[config.mk]
export PLATFORM = asap7
export DESIGN_NAME = ni_tx_packetizer
export DESIGN_NICKNAME = d
export VERILOG_FILES = /design/src/rtl/ni_tx_packetizer.sv
export SDC_FILE = /design/constraint.sdc
export NUM_CORES = 1
export LEC_CHECK = 0
export ABC_AREA = 1
export BUFFER_PORTS_ARGS = -buffer_cell BUFx2_ASAP7_75t_R
export CAP_MARGIN = 20
export CORE_ASPECT_RATIO = 0.8
export CORE_UTILIZATION = 30
export CORNER = WC
export CTS_BUF_LIST = BUFx8_ASAP7_75t_R
export CTS_CLUSTER_DIAMETER = 50
export CTS_CLUSTER_SIZE = 30
export DETAILED_ROUTE_END_ITERATION = 8
export SYNTH_ARGS = -nofsm -noshare
export SYNTH_HDL_FRONTEND = slang
export SYNTH_SLANG_ARGS = --single-unit
[constraint.sdc]
# times in ps, capacitances in fF
create_clock -name clock -period 503 [get_ports clock]
set_clock_uncertainty 10 [all_clocks]
set_input_delay 75.45 -clock clock [delete_from_list [all_inputs] [get_ports clock]]
set_output_delay 75.45 -clock clock [all_outputs]
set_load 5 [all_outputs]
[src/rtl/ni_tx_packetizer.sv]
// ni_tx_packetizer: header/size/payload packetizer with a credit-based router handshake and a payload skid FIFO.
// Define NI_TX_CHECKSUM_EN to append an XOR checksum flit and to send size+1 in the size flit.
module ni_tx_packetizer #(
    parameter int FLIT_WIDTH = 16,
    parameter int FIFO_DEPTH = 8,
    parameter int ADDR_WIDTH = 8
) (
    input  logic                  clock,
    input  logic                  reset,
    input  logic                  start,
    input  logic [ADDR_WIDTH-1:0] target,
    input  logic [FLIT_WIDTH-1:0] size,
    output logic                  busy,
    output logic                  done,
    input  logic                  pl_valid,
    input  logic [FLIT_WIDTH-1:0] pl_data,
    output logic                  pl_ready,
    output logic                  tx,
    output logic [FLIT_WIDTH-1:0] data_out,
    input  logic                  credit_i
);
    localparam int AW = $clog2(FIFO_DEPTH);
    typedef enum logic [2:0] {IDLE, HEADER, SIZE, PAYLOAD, CKSUM} state_t;
    state_t state, nxt;
    logic [ADDR_WIDTH-1:0] tgt;
    logic [FLIT_WIDTH-1:0] sz, remaining, accepted, size_flit, tail_flit;
    logic [FLIT_WIDTH-1:0] mem [FIFO_DEPTH];
    logic [AW-1:0] wr_ptr, rd_ptr;
    logic [AW:0] count;
    logic xfer, push, pop, take;
    assign take = (state == IDLE) && start;
    assign xfer = tx && credit_i;
    assign pop = (state == PAYLOAD) && xfer;
    assign push = pl_valid && pl_ready;
    // count[AW] set means the FIFO holds exactly FIFO_DEPTH entries
    assign pl_ready = (state != IDLE) && !count[AW] && (accepted < sz);
`ifdef NI_TX_CHECKSUM_EN
    localparam state_t TAIL = CKSUM;
    logic [FLIT_WIDTH-1:0] cksum;
    always_ff @(posedge clock or negedge reset)
        if (!reset) cksum <= '0;
        else cksum <= take ? '0 : pop ? cksum ^ mem[rd_ptr] : cksum;
    assign size_flit = sz + FLIT_WIDTH'(1);
    assign tail_flit = cksum;
`else
    localparam state_t TAIL = IDLE;
    assign size_flit = sz;
    assign tail_flit = '0;
`endif
    always_ff @(posedge clock or negedge reset) begin
        if (!reset) begin
            state <= IDLE;
            tgt <= '0;
            sz <= '0;
            remaining <= '0;
            accepted <= '0;
            wr_ptr <= '0;
            rd_ptr <= '0;
            count <= '0;
            busy <= 1'b0;
            done <= 1'b0;
        end else begin
            state <= nxt;
            busy <= nxt != IDLE;
            done <= (state != IDLE) && (nxt == IDLE);
            tgt <= take ? target : tgt;
            sz <= take ? size : sz;
            remaining <= take ? size : pop ? remaining - FLIT_WIDTH'(1) : remaining;
            accepted <= take ? '0 : push ? accepted + FLIT_WIDTH'(1) : accepted;
            wr_ptr <= push ? wr_ptr + AW'(1) : wr_ptr;
            rd_ptr <= pop ? rd_ptr + AW'(1) : rd_ptr;
            count <= count + (AW+1)'(push) - (AW+1)'(pop);
        end
    end
    always_ff @(posedge clock)
        if (push) mem[wr_ptr] <= pl_data;
    always_comb begin
        nxt = state;
        case (state)
            IDLE:    nxt = start ? HEADER : IDLE;
            HEADER:  nxt = xfer ? SIZE : HEADER;
            SIZE:    nxt = xfer ? ((sz != '0) ? PAYLOAD : TAIL) : SIZE;
            PAYLOAD: nxt = (xfer && remaining == FLIT_WIDTH'(1)) ? TAIL : PAYLOAD;
            CKSUM:   nxt = xfer ? IDLE : CKSUM;
            default: nxt = IDLE;
        endcase
    end
    always_comb begin
        tx = (state == HEADER) || (state == SIZE) || (state == CKSUM) ||
             ((state == PAYLOAD) && (count != '0));
        data_out = (state == HEADER) ? FLIT_WIDTH'(tgt) :
                   (state == SIZE) ? size_flit :
                   (state == CKSUM) ? tail_flit :
                   ((state == PAYLOAD) && (count != '0)) ? mem[rd_ptr] : '0;
    end
endmodule

Yosys cells after proc, flatten, opt, wreduce, memory -nomap -nowiden

Memory sizes are Yosys's and may differ from the RTL's.
Cells that the tools add are included.

$lt $le $gt $ge: 1
Multipliers: 0
Div/mod/pow operators: 0
Reductions and logical operators: 21
$add $sub $neg: 6
Shifts and indexed selects: 0
Eq/ne operators: 5
Bitwise operators: 0
Muxes and demuxes: 17

Operators by type and width:

| kind                                                  | number |
|---|---|
| 2-to-1 mux 16 bit                                     | 8 |
| adder 16 x 1 -> 16 bit (second input constant)        | 1 |
| equality test 16 x 1 -> 1 bit (second input constant) | 1 |
| less-than comparator 16 bit                           | 1 |
| nonzero test 16 bit                                   | 1 |
| subtractor 16 x 1 -> 16 bit (second input constant)   | 1 |
| case mux 3 bit (5 select lines)                       | 1 |
| logical AND 1 bit                                     | 9 |
| 2-to-1 mux 2 bit                                      | 4 |
| adder 3 x 1 -> 3 bit (second input constant)          | 2 |
| equality test 3 x 2 -> 1 bit (second input constant)  | 2 |
| zero test 3 bit                                       | 2 |
| nonzero test 3 bit                                    | 2 |
| adder 4 x 1 -> 4 bit                                  | 1 |
| nonzero test 2 bit                                    | 2 |
| nonzero test 4 bit                                    | 1 |
| subtractor 4 x 1 -> 4 bit                             | 1 |
| equality test 3 x 1 -> 1 bit (second input constant)  | 1 |
| equality test 3 bit (second input constant)           | 1 |
| logical OR 1 bit                                      | 3 |
| 2-to-1 mux 1 bit                                      | 3 |
| 2-to-1 mux 3 bit                                      | 1 |
| zero test 1 bit                                       | 1 |

Output and inout port bits: 20
Bits of input ports: 45
Logic and storage cells: 61
Memories kept: 1
Bits in registers: 71
Latch bits: 0
ROM bits: 0
Bits in writable memories: 128

Memories:

| name | depth | bits a word | read ports | clocked after Yosys merged registers in | write ports | line | text |
|---|---|---|---|---|---|---|---|
| mem  | 8     | 16          | 1          | 0                                       | 1           | 27   | `logic [FLIT_WIDTH-1:0] mem [FIFO_DEPTH];` |

Depth between registers and ports, before layout

Gate-level depths: netlist (run 1).

Word-level depth: 10
Gate-level depth with buffers: 15
Gate-level depth less buffers: 13

Least setup slack after synthesis (run 1)

OpenSTA, ideal clock, no wires.

Path type: reg-to-reg
Start point: reg accepted[9]
End point: mem mem[1][0]
Library setup time: 30.0 ps
Cell stages (with the launch flop): 16
Arrival time: 528.8 ps
Path buffers: 2
Required time: 463.0 ps
Period minus slack after synthesis: 568.8 ps
Setup slack: -65.8 ps
Cells stage by stage: DFFASRHQNx1 -> INVx1 -> NOR2x1 -> INVx1 -> NAND2x1 -> NOR2x1 -> NAND2x1 -> NOR2x2 -> INVx1 -> OAI21x1 -> NOR3x2 -> INVx2 -> BUFx6f -> BUFx12f -> OAI21x1 -> NAND2x2

Longest elaborated chain between the ends: 5

Ends and longest elaborated chain:

| element                                | line | text |
|---|---|---|
| start, declared                        | 26   | `logic [FLIT_WIDTH-1:0] sz, remaining, accepted, size_flit, tail_flit;` |
| start signal, assigned                 | 69   | `accepted <= take ? '0 : push ? accepted + FLIT_WIDTH'(1) : accepted;` |
| less-than comparator 16 bit            | 36   | `assign pl_ready = (state != IDLE) && !count[AW] && (accepted < sz);` |
| logical AND 1 bit                      | 36   |  |
| logical AND 1 bit                      | 34   | `assign push = pl_valid && pl_ready;` |
| 2-to-1 mux 1 bit                       | 76   | `if (push) mem[wr_ptr] <= pl_data;` |
| 2-to-1 mux 1 bit (implied by the code) | 76   |  |
| end, declared                          | 27   |  |

No other way between the ends.

Final worst setup path (run 1)

Start point: reg rd_ptr[0]
End point: out data_out[5]

Longest elaborated chain between the ends: 5

Ends and longest elaborated chain:

| element                | line | text |
|---|---|---|
| start, declared        | 28   | `logic [AW-1:0] wr_ptr, rd_ptr;` |
| start signal, assigned | 71   | `rd_ptr <= pop ? rd_ptr + AW'(1) : rd_ptr;` |
| memory (8 x 16 bit)    | n/a  |  |
| 2-to-1 mux 16 bit      | 94   | `((state == PAYLOAD) && (count != '0)) ? mem[rd_ptr] : '0;` |
| 2-to-1 mux 16 bit      | 93   | `(state == CKSUM) ? tail_flit :` |
| 2-to-1 mux 16 bit      | 92   | `(state == SIZE) ? size_flit :` |
| 2-to-1 mux 16 bit      | 91   | `data_out = (state == HEADER) ? FLIT_WIDTH'(tgt) :` |
| end, declared          | 19   | `output logic [FLIT_WIDTH-1:0] data_out,` |

No other way between the ends.

==> summary.txt, run 1 <==
Floorplan
  – I/O pin count: 65
  – # rows: 79
  – Die area: 682.8 µm²
  – Die span in y: 23.57 µm
  – CORE AREA: 573.6 µm²
  – Initial Utilization: 30.43%
  – Die W: 28.97 µm

Routing
  – Vias: 12930
  – Starting DRT DRC Count: 235
  – Detailed-router iteration count before antenna repair: 4
  – WL final: 4.299 mm
  – DR vias/cell: 6.978
  – DR DRC count: 0
  – ANT nets after route: 0
  – Mean routed wirelength per cell: 2.320 µm

STA
  – Hold slack: 10.83 ps
  – Worst setup margin: -119.1 ps
  – F_max: 1607 MHz
  – Fin crit period: 622.1 ps
  – Unrepaired setup endpoints after global routing: yes
  – Rel. slew slack: 26.17%
  – Final setup violation count: 171
  – Endpoints failing hold: 0
  – Max-slew violation count: 0
  – Slew @ Worst Pin: 236.3 ps
  – Final period util: 123.7%

Yosys
  – Post-Syn Area: 174.5 µm²
  – Avg Cell Area, Syn: 0.1291 µm²
  – Top-area cell type share of the netlist area: 21.39%
  – Top-count cell post-synth: INVx1
  – Seq/Total Area, Yosys: 36.81%
  – Synth cell count leaders: INVx1 (194), NAND2x1 (179), OAI21x1 (164), DFFHQNx1 (128), AO21x1 (122)
  – Synth cell types: 37
  – Synth Warn #: 1
  – Ranking of synthesized cells by area: DFFHQNx1 (21%), DFFASRHQNx1 (15%), OAI21x1 (11%), NAND2x1 (9.0%), NAND3x1 (7.8%)
  – Main synth FF type: DFFHQNx1
  – Top cell type by total area after synthesis: DFFHQNx1
  – Syn Inst Count: 1352
  – Synthesized flop and latch total: 199
  – Async set or reset register ratio after synthesis: 35.68%

GRT
  – Total track usage: 7.602%
  – M2 Use GR: 19.51%
  – GR peak layer: M2
  – Vias in the first global route: 11410
  – M4 track demand over resource: 2.341%
  – Largest net degree at the start of global routing: 61
  – GRT overflow: 0
  – First-pass GRT wire length: 6.427 mm
  – GR Layer Usage M3: 13.97%

Clocking
  – Bufs on Longest Clock Path: 2
  – TritonCTS Buffers: 17
  – CTS clock-pin slew for the worst setup and hold paths: 31 ps
  – TritonCTS clock tree: done
  – Worst-Skew Late Latency: 99 ps
  – Clk sinks: 199
  – Root Buffer: BUFx8
  – # H-tree levels: 4

Place
  – Post-placement cell count: 1761
  – DP Wirelength: 3.035 mm
  – GP Congestion: 0.5653
  – Pre-CTS WS: -55.36 ps
  – Port bufs: 64

Worst setup path
  – Slowest cell on the critical path: DFFASRHQNx1
  – Critical path startpoint: rd_ptr[0]
  – R2R Setup Slk: -57 ps
  – Cell chain of the critical path: INVx2 > BUFx6f > NOR2x2 > AO21x1 > AO22x1 > AO21x1 > OA21x2 > AO21x1 > BUFx3
  – CP max FO: 8
  – Reg-to-reg critical path startpoint: accepted[9]
  – Worst path most repeated cell: AO21x1
  – Reg2Reg Depth: 16
  – Worst r2r dst: mem[1][0]
  – Slowest stage delay, CP: 115 ps
  – Startpoint types: register
  – Critical Path RT: 418 ps
  – Critical path type: register to primary output
  – CP arrival: 537 ps
  – Setup crit end kind: primary output

Pwr
  – Leak: 2730 nW
  – Peak supply drop: 4744 µV
  – Pwr/cell area: 10350 nW/µm²

Outcome
  – Failing checks: setup timing
  – Status: finished, violations left

Worst hold path
  – Min-delay src: credit_i
  – Hold-critical path depth: 2
  – Hold Path Sink: state[2]
  – Hold crit path type: primary input to register

Job
  – Max-Cap Viols: 0

Cells and area
  – Fin nets: 1688
  – Ant diodes: 0
  – Fillers: 2658
  – Area growth syn-to-layout: 24.83%
  – Layout Cells excl Fill: 1853
  – Share of layout cells above drive strength 1: 31.54%
==> state kept, by name, indices dropped and copies added, names as in the netlist <==
register,flops
mem,128
state,3
accepted,16
done,1
wr_ptr,3
remaining,16
busy,1
rd_ptr,3
size_flit,16
tgt,8
count,4
==> worst max path at each step <==
stage	endpoint	cells past startpoint	slack (ps)
4_1_cts	data_out[14]	8	-123
3_5_place_dp	mem[1][0]	12	-55
5_1_grt	data_out[5]	9	-145
2_1_floorplan	mem[1][0]	14	-60
3_3_place_gp	mem[1][1]	12	-47
6_report	data_out[5]	9	-119
==> cells by family (layout without fill, tap and decap cells) <==
| group | Yosys count | count (layout) | synth area share (%) |
|---|---|---|---|
| other cells | 1 | 71 | 0.02506 |
| buf+inv | 292 | 525 | 9.398 |
| xor+xnor | 31 | 31 | 2.849 |
| simple gates | 433 | 433 | 26.03 |
| compound gates | 395 | 395 | 24.77 |
| fa+ha+maj | 1 | 1 | 0.1170 |
| flops | 199 | 199 | 36.81 |
==> per-stage QoR <==
| stage | util (%) | total power [mW] | setup TNS, ps | cell area (µm²) |
|---|---|---|---|---|
| 2_1_floorplan | - | 1.646 | -4084 | 179.3 |
| 3_3_place_gp | 34.31 | 1.899 | -4361 | 196.8 |
| 3_5_place_dp | 34.31 | 1.910 | -5051 | 196.8 |
| 4_1_cts | 37.14 | 2.228 | -6229 | 213.1 |
| 5_1_grt | 37.98 | 2.341 | -10538 | 217.9 |
| 6_report | 37.98 | 2.255 | -7383 | 217.9 |
==> report_power, final <==
part	switching [mW]	leakage [nW]	internal, mW	total (mW)
clock	0.147	86.1	0.114	0.261
sequential	0.105	526	0.650	0.756
combinational	0.678	2120	0.558	1.24
total	0.931	2730	1.32	2.25
==> layout by cell type, fill, tap and decap left out, types with 4 or more instances in the layout <==
cell and instances:
DFFASRHQNx1 71, XNOR2x2 10, NOR3x1 4, BUFx6f 56
OA211x2 14, NAND3x1 85, OA21x2 31, AOI21x1 23
XOR2x2 21, OAI22x1 8, NAND2x1 132, BUFx2 140
BUFx12f 30, AND3x1 33, AOI211x1 7, BUFx8 19
AO21x1 120, NAND2x2 52, INVx6 4, AO22x1 16
TIEHIx1 71, AO221x1 9, DFFHQNx1 128, AND2x4 4
NOR2x1 58, NOR2x2 14, INVx4 5, AND4x1 11
INVx2 19, OR3x1 14, AND2x2 18, BUFx3 65
OAI21x1 164, INVx1 175
==> cell type report <==
cell class                 count  area [µm²]  area share, %
tie                           71       3.106          1.426
tap                          198       5.774          2.650
inverter                     197       9.113          4.183
sequential                   199       64.24          29.49
multi-input combinational    860       97.66          44.83
clock buffer                  19       3.324          1.526
timing repair inverter         1      0.1166        0.05354
clock inverter                13       2.129         0.9771
timing repair buffer         295       32.40          14.87
==> metal layers <==
metal	routed length (µm)	vias to the layer above
M7	0	-
M6	0	0
M5	100	0
M4	456	66
M3	1954	666
M2	1788	7297
M1	-	4902
==> worst max-delay path, delay by kind of cell, from the launching register on <==
family / cells / cell delay (ps)
flip-flops: 1 / 115
buffers and inverters: 3 / 119
AO/OA/AOI/OAI: 5 / 184
AND/OR/NAND/NOR: 1 / 16
==> what timing repair did <==
action,CTS,global route
endpoints found under the setup margin,171,177
endpoints found under the hold margin,11,0
pin swaps,14,34
gates cloned,13,1
setup buffers,29,22
gates resized for setup,170,83
hold buffers,2,0
(Power assumes the default switching activity.)
==> run 2, diff against run 1 <==
--- a/config.mk
+++ b/config.mk
@@ -9,7 +9,7 @@
 export BUFFER_PORTS_ARGS = -buffer_cell BUFx2_ASAP7_75t_R
 export CAP_MARGIN = 20
 export CORE_ASPECT_RATIO = 0.8
-export CORE_UTILIZATION = 30
+export CORE_UTILIZATION = 40
 export CORNER = WC
 export CTS_BUF_LIST = BUFx8_ASAP7_75t_R
 export CTS_CLUSTER_DIAMETER = 50
==> constraint.sdc (replaced) <==
# times in ps, capacitances in fF
create_clock -name clock -period 503 [get_ports clock]
set_clock_uncertainty 10 [all_clocks]
set_input_delay 0 -clock clock [delete_from_list [all_inputs] [get_ports clock]]
set_output_delay 0 -clock clock [all_outputs]
set_load 5 [all_outputs]
==> summary.txt, run 2 (same netlist as run 1, synthesis figures left out) <==
Outcome
  – Status: finished, violations left
  – Failing checks: setup timing

Worst setup path
  – Critical path type: register to primary output
  – CP max FO: 5
  – CP arrival: 547 ps
  – Startpoint types: register
  – Setup crit end kind: primary output
  – Critical Path RT: 493 ps

Pwr
  – Pint: 1.337 mW
  – Peak supply drop: 3122 µV
  – Switching power of the nets: 0.9600 mW
  – Sw Share: 41.74%
  – Comb power frac: 55.8%
  – Sequential power share: 33.0%
  – Clock Power Share: 11.2%
  – Pwr/cell area: 9937 nW/µm²
  – Total power: 2.300 mW
  – Leak: 3052 nW

Floorplan
  – # rows: 68
  – Die area: 524.4 µm²
  – I/O pin count: 65
  – Die W: 25.35 µm
  – Initial Utilization: 40.84%
  – CORE AREA: 427.3 µm²
  – Die span in y: 20.68 µm

GRT
  – Total track usage: 10.62%
  – GRT overflow: 0
  – Vias in the first global route: 12190
  – Largest net degree at the start of global routing: 40
  – First-pass GRT wire length: 6.878 mm

Routing
  – Mean routed wirelength per cell: 2.406 µm
  – WL final: 4.620 mm
  – DR vias/cell: 7.175
  – Starting DRT DRC Count: 246
  – Vias: 13780
  – DR DRC count: 0
  – WL M4: 459 µm
  – ANT nets after route: 0
  – WL M2: 1.858 mm
  – WL M3: 2.212 mm
  – Detailed-router iteration count before antenna repair: 4

Place
  – Port bufs: 64
  – GP Congestion: 0.5676
  – DP Wirelength: 3.039 mm

Cells and area
  – Area growth syn-to-layout: 32.61%
  – Final Util: 54.16%
  – Fillers: 2134
  – Register with the most flip-flops: mem
  – Share of layout cells above drive strength 1: 38.57%
  – Ant diodes: 0
  – Commonest non-fill, non-tap cell in the layout: BUFx2
  – Largest register FFs: 128
  – Fin nets: 1817
  – Most frequent cells in the layout: BUFx2 (258), INVx1 (172), OAI21x1 (164), DFFHQNx1 (128), NAND2x1 (124)

Worst hold path
  – Hold crit path type: primary input to register

STA
  – Endpoints failing hold: 0
  – Final setup violation count: 166
  – F_max: 1796 MHz
  – Rel. slew slack: 5.930%
  – Max-slew violation count: 0
  – Fin crit period: 556.8 ps
  – Worst setup margin: -53.81 ps
  – Final period util: 110.7%
  – Unrepaired setup endpoints after global routing: yes
  – Slew @ Worst Pin: 301.0 ps
  – Setup_tns: -4433 ps

Clocking
  – Worst-Skew Late Latency: 101 ps
  – # H-tree levels: 4
  – TritonCTS clock tree: done
  – Root Buffer: BUFx8
  – Clk sinks: 199
  – TritonCTS Buffers: 17
  – CTS clock-pin slew for the worst setup and hold paths: 34 ps
  – Bufs on Longest Clock Path: 2

Job
  – Max-Cap Viols: 0
-- run 2: changes by cell type in the layout (fill, tap and decap cells not counted), moves of 6 or more --
cell     before  now
BUFx12f      30   42
BUFx2       140  258
INVx2        19   13
INVx3         1    9
NAND2x1     132  124
NAND2x2      52   60
NAND3x1      85   62
NAND3x2       0   23
-- run 2: final cells by class --
| cell class | count | area (µm²) | area share [%] |
|---|---|---|---|
| well taps | 136 | 3.966 | 1.713 |
| tie cells | 71 | 3.106 | 1.342 |
| flip-flops and latches | 199 | 64.24 | 27.76 |
| inverters | 197 | 9.375 | 4.051 |
| repair inverters | 2 | 0.1604 | 0.06930 |
| clock buffers | 18 | 3.149 | 1.361 |
| repair buffers | 423 | 44.15 | 19.08 |
| clock inverters | 14 | 2.231 | 0.9638 |
| multi-input cells | 860 | 101.1 | 43.67 |
-- run 2: per-stage QoR --
step	cells	area, µm²	setup slack, ps	hold WS [ps]
finish	1920	231.4	-53.81	4.104
global route	1920	231.4	-70.40	-0.8594
CTS	1902	224.7	-57.01	0.2038
detailed placement	1693	194.3	-50.68	35.40
global placement	1693	194.3	-43.78	32.88
floorplan	1422	179.3	-60.45	-38.25
-- run 2: worst max-delay path, cell delays in order, from the launching register on --
cell         delay, ps
DFFASRHQNx1        118
BUFx3               47
NOR2x2              26
BUFx6f              41
BUFx12f             31
NAND2x1             11
OA211x2             52
AO21x1              37
OAI22x1             30
BUFx3               48
-- run 2: path summary, 6_finish.rpt --
| check | startpoint | endpoint | slack [ps] | depth (start not counted) |
|---|---|---|---|---|
| worst max register to register | accepted[15] | mem[2][13] | -49 | 14 |
| max in group asynchronous | reset | state[1] | 417 | 6 |
| min in group asynchronous | reset | accepted[7] | 9 | 6 |
| worst min-delay path | size[6] | size_flit[6] | 4 | 5 |
| worst max-delay path | rd_ptr[1] | data_out[12] | -54 | 9 |
| worst min register to register | mem[3][8] | mem[3][8] | 65 | 1 |
-- run 2: power groups by stage --
stage	clock (mW)	sequential (mW)	combinational, mW
after global routing	0.268	0.769	1.34
after detailed placement	0	0.770	1.12
after CTS	0.257	0.758	1.23
after global placement	0	0.769	1.11
after floorplan	0	0.763	0.882
final	0.257	0.759	1.28
-- run 2: what timing repair did --
| item | CTS | global route |
|---|---|---|
| setup buffers | 44 | 20 |
| pin swaps | 41 | 59 |
| hold buffers | 110 | 0 |
| endpoints found under the setup margin | 168 | 179 |
| endpoints found under the hold margin | 212 | 0 |
| gates cloned | 23 | 4 |
-- run 2: routing by layer --
| layer | track usage [%] | share of wire, % | up-vias |
|---|---|---|---|
| M2 | 26.43 | 40 | 7729 |
| M4 | 2.686 | 9.9 | 97 |
| M6 | 0 | 0 | 0 |
| M3 | 20.75 | 48 | 811 |
| M1 | - | - | 5139 |
| M5 | 1.839 | 1.9 | 0 |
| M7 | 0 | 0 | - |
==> run 3, diff against run 2 <==
--- a/config.mk
+++ b/config.mk
@@ -15,6 +15,7 @@
 export CTS_CLUSTER_DIAMETER = 50
 export CTS_CLUSTER_SIZE = 30
 export DETAILED_ROUTE_END_ITERATION = 8
+export SETUP_SLACK_MARGIN = 40.0
 export SYNTH_ARGS = -nofsm -noshare
 export SYNTH_HDL_FRONTEND = slang
 export SYNTH_SLANG_ARGS = --single-unit
==> summary.txt, run 3 (same netlist as run 1, synthesis figures left out) <==
Worst setup path
  – Setup crit end kind: register
  – Critical path type: register to register
  – CP arrival: 607 ps
  – CP max FO: 8
  – Startpoint types: register
  – Critical Path RT: 562 ps

Clocking
  – Worst-Skew Late Latency: 100 ps
  – Bufs on Longest Clock Path: 2
  – Clk sinks: 199
  – TritonCTS clock tree: done
  – Root Buffer: BUFx8
  – TritonCTS Buffers: 17
  – CTS clock-pin slew for the worst setup and hold paths: 31 ps
  – # H-tree levels: 4

Routing
  – Starting DRT DRC Count: 243
  – Vias: 13400
  – DR DRC count: 0
  – WL final: 4.413 mm
  – Detailed-router iteration count before antenna repair: 4
  – Mean routed wirelength per cell: 2.318 µm
  – ANT nets after route: 0
  – DR vias/cell: 7.038

Cells and area
  – Ant diodes: 0
  – Commonest non-fill, non-tap cell in the layout: BUFx2
  – Fin nets: 1801
  – Final Util: 52.91%
  – Share of layout cells above drive strength 1: 36.82%
  – Register with the most flip-flops: mem
  – Design area: 226.1 µm²
  – Layout Cells excl Fill: 1904
  – Largest register FFs: 128
  – Most frequent cells in the layout: BUFx2 (259), INVx1 (171), OAI21x1 (164), DFFHQNx1 (128), NAND2x1 (122)
  – Area growth syn-to-layout: 29.54%

Place
  – DP Wirelength: 2.974 mm
  – Pre-CTS WS: -50.92 ps
  – GP Congestion: 0.5675
  – DP Area: 196.3 µm²
  – Port bufs: 64
  – Post-placement cell count: 1689

GRT
  – Vias in the first global route: 11880
  – First-pass GRT wire length: 6.612 mm
  – Largest net degree at the start of global routing: 44
  – Total track usage: 10.21%
  – GRT overflow: 0

STA
  – Slew @ Worst Pin: 247.4 ps
  – Max-slew violation count: 0
  – Hold slack: 1.884 ps
  – Rel. slew slack: 22.68%
  – Worst setup margin: -45.19 ps
  – Final period util: 109.0%
  – Final setup violation count: 173
  – Endpoints failing hold: 0
  – Setup_tns: -4381 ps
  – F_max: 1824 MHz
  – Unrepaired setup endpoints after global routing: yes
  – Fin crit period: 548.2 ps

Floorplan
  – Die W: 25.35 µm
  – Die span in y: 20.68 µm
  – Die area: 524.4 µm²
  – CORE AREA: 427.3 µm²
  – Initial Utilization: 40.84%
  – # rows: 68
  – I/O pin count: 65

Outcome
  – Failing checks: setup timing
  – Status: finished, violations left

Job
  – Max-Cap Viols: 0

Pwr
  – Pwr/cell area: 10080 nW/µm²
  – Total power: 2.279 mW
  – Peak supply drop: 3163 µV
  – Leak: 2888 nW

Worst hold path
  – Hold crit path type: primary input to register
## run 3: worst max-delay path, cell delays in order, from the launching register on
cell and delay [ps]:
DFFASRHQNx1 119, NOR2x1 31, INVx1 19, NAND2x1 22, NOR2x1 21, NAND2x1 26, NOR2x2 23, BUFx3 30
AOI211x1 33, BUFx6f 50, NAND2x2 16, AO21x1 38, FAx1 36, XNOR2x2 42
## run 3: layout make-up
type / instances / area, µm²
multi-input cells: 861 / 98.90
tie cells: 71 / 3.106
fillers: 2152 / 201.2
repair inverters: 1 / 0.08748
flip-flops and latches: 199 / 64.24
well taps: 136 / 3.966
repair buffers: 407 / 41.25
inverters: 197 / 9.287
clock inverters: 15 / 2.274
clock buffers: 17 / 2.974
## run 3: final timing paths
check	from	to	slack, ps	cells past startpoint
max	size_flit[9]	count[2]	-45	13
min	pl_data[3]	mem[2][3]	2	5
max reg2reg	size_flit[9]	count[2]	-45	13
min reg2reg	mem[2][15]	mem[2][15]	65	1
max in group asynchronous	reset	remaining[7]	409	6
min in group asynchronous	reset	size_flit[9]	10	5
## run 3: where the power goes
group	total, mW	switching (mW)	internal, mW	leakage (nW)
Combinational	1.27	0.695	0.574	2280
Sequential	0.759	0.108	0.650	526
Clock	0.250	0.146	0.104	80.6
Total	2.28	0.949	1.33	2890
## run 3: timing repair
| action | 4_1_cts | 5_1_grt |
|---|---|---|
| setup buffers | 44 | 13 |
| gates resized for setup | 205 | 53 |
| hold buffers | 106 | 5 |
| cloned | 12 | 3 |
| pin swaps | 34 | 35 |
| setup endpoints to repair | 190 | 195 |
| hold endpoints to repair | 204 | 5 |
## run 3: per-layer routing
| layer | track usage, % | vias up | wire length, µm |
|---|---|---|---|
| M7 | 0 | - | 0 |
| M6 | 0 | 0 | 0 |
| M5 | 1.847 | 0 | 80 |
| M4 | 1.965 | 73 | 400 |
| M3 | 19.80 | 705 | 2105 |
| M2 | 26.07 | 7494 | 1826 |
| M1 | - | 5128 | - |
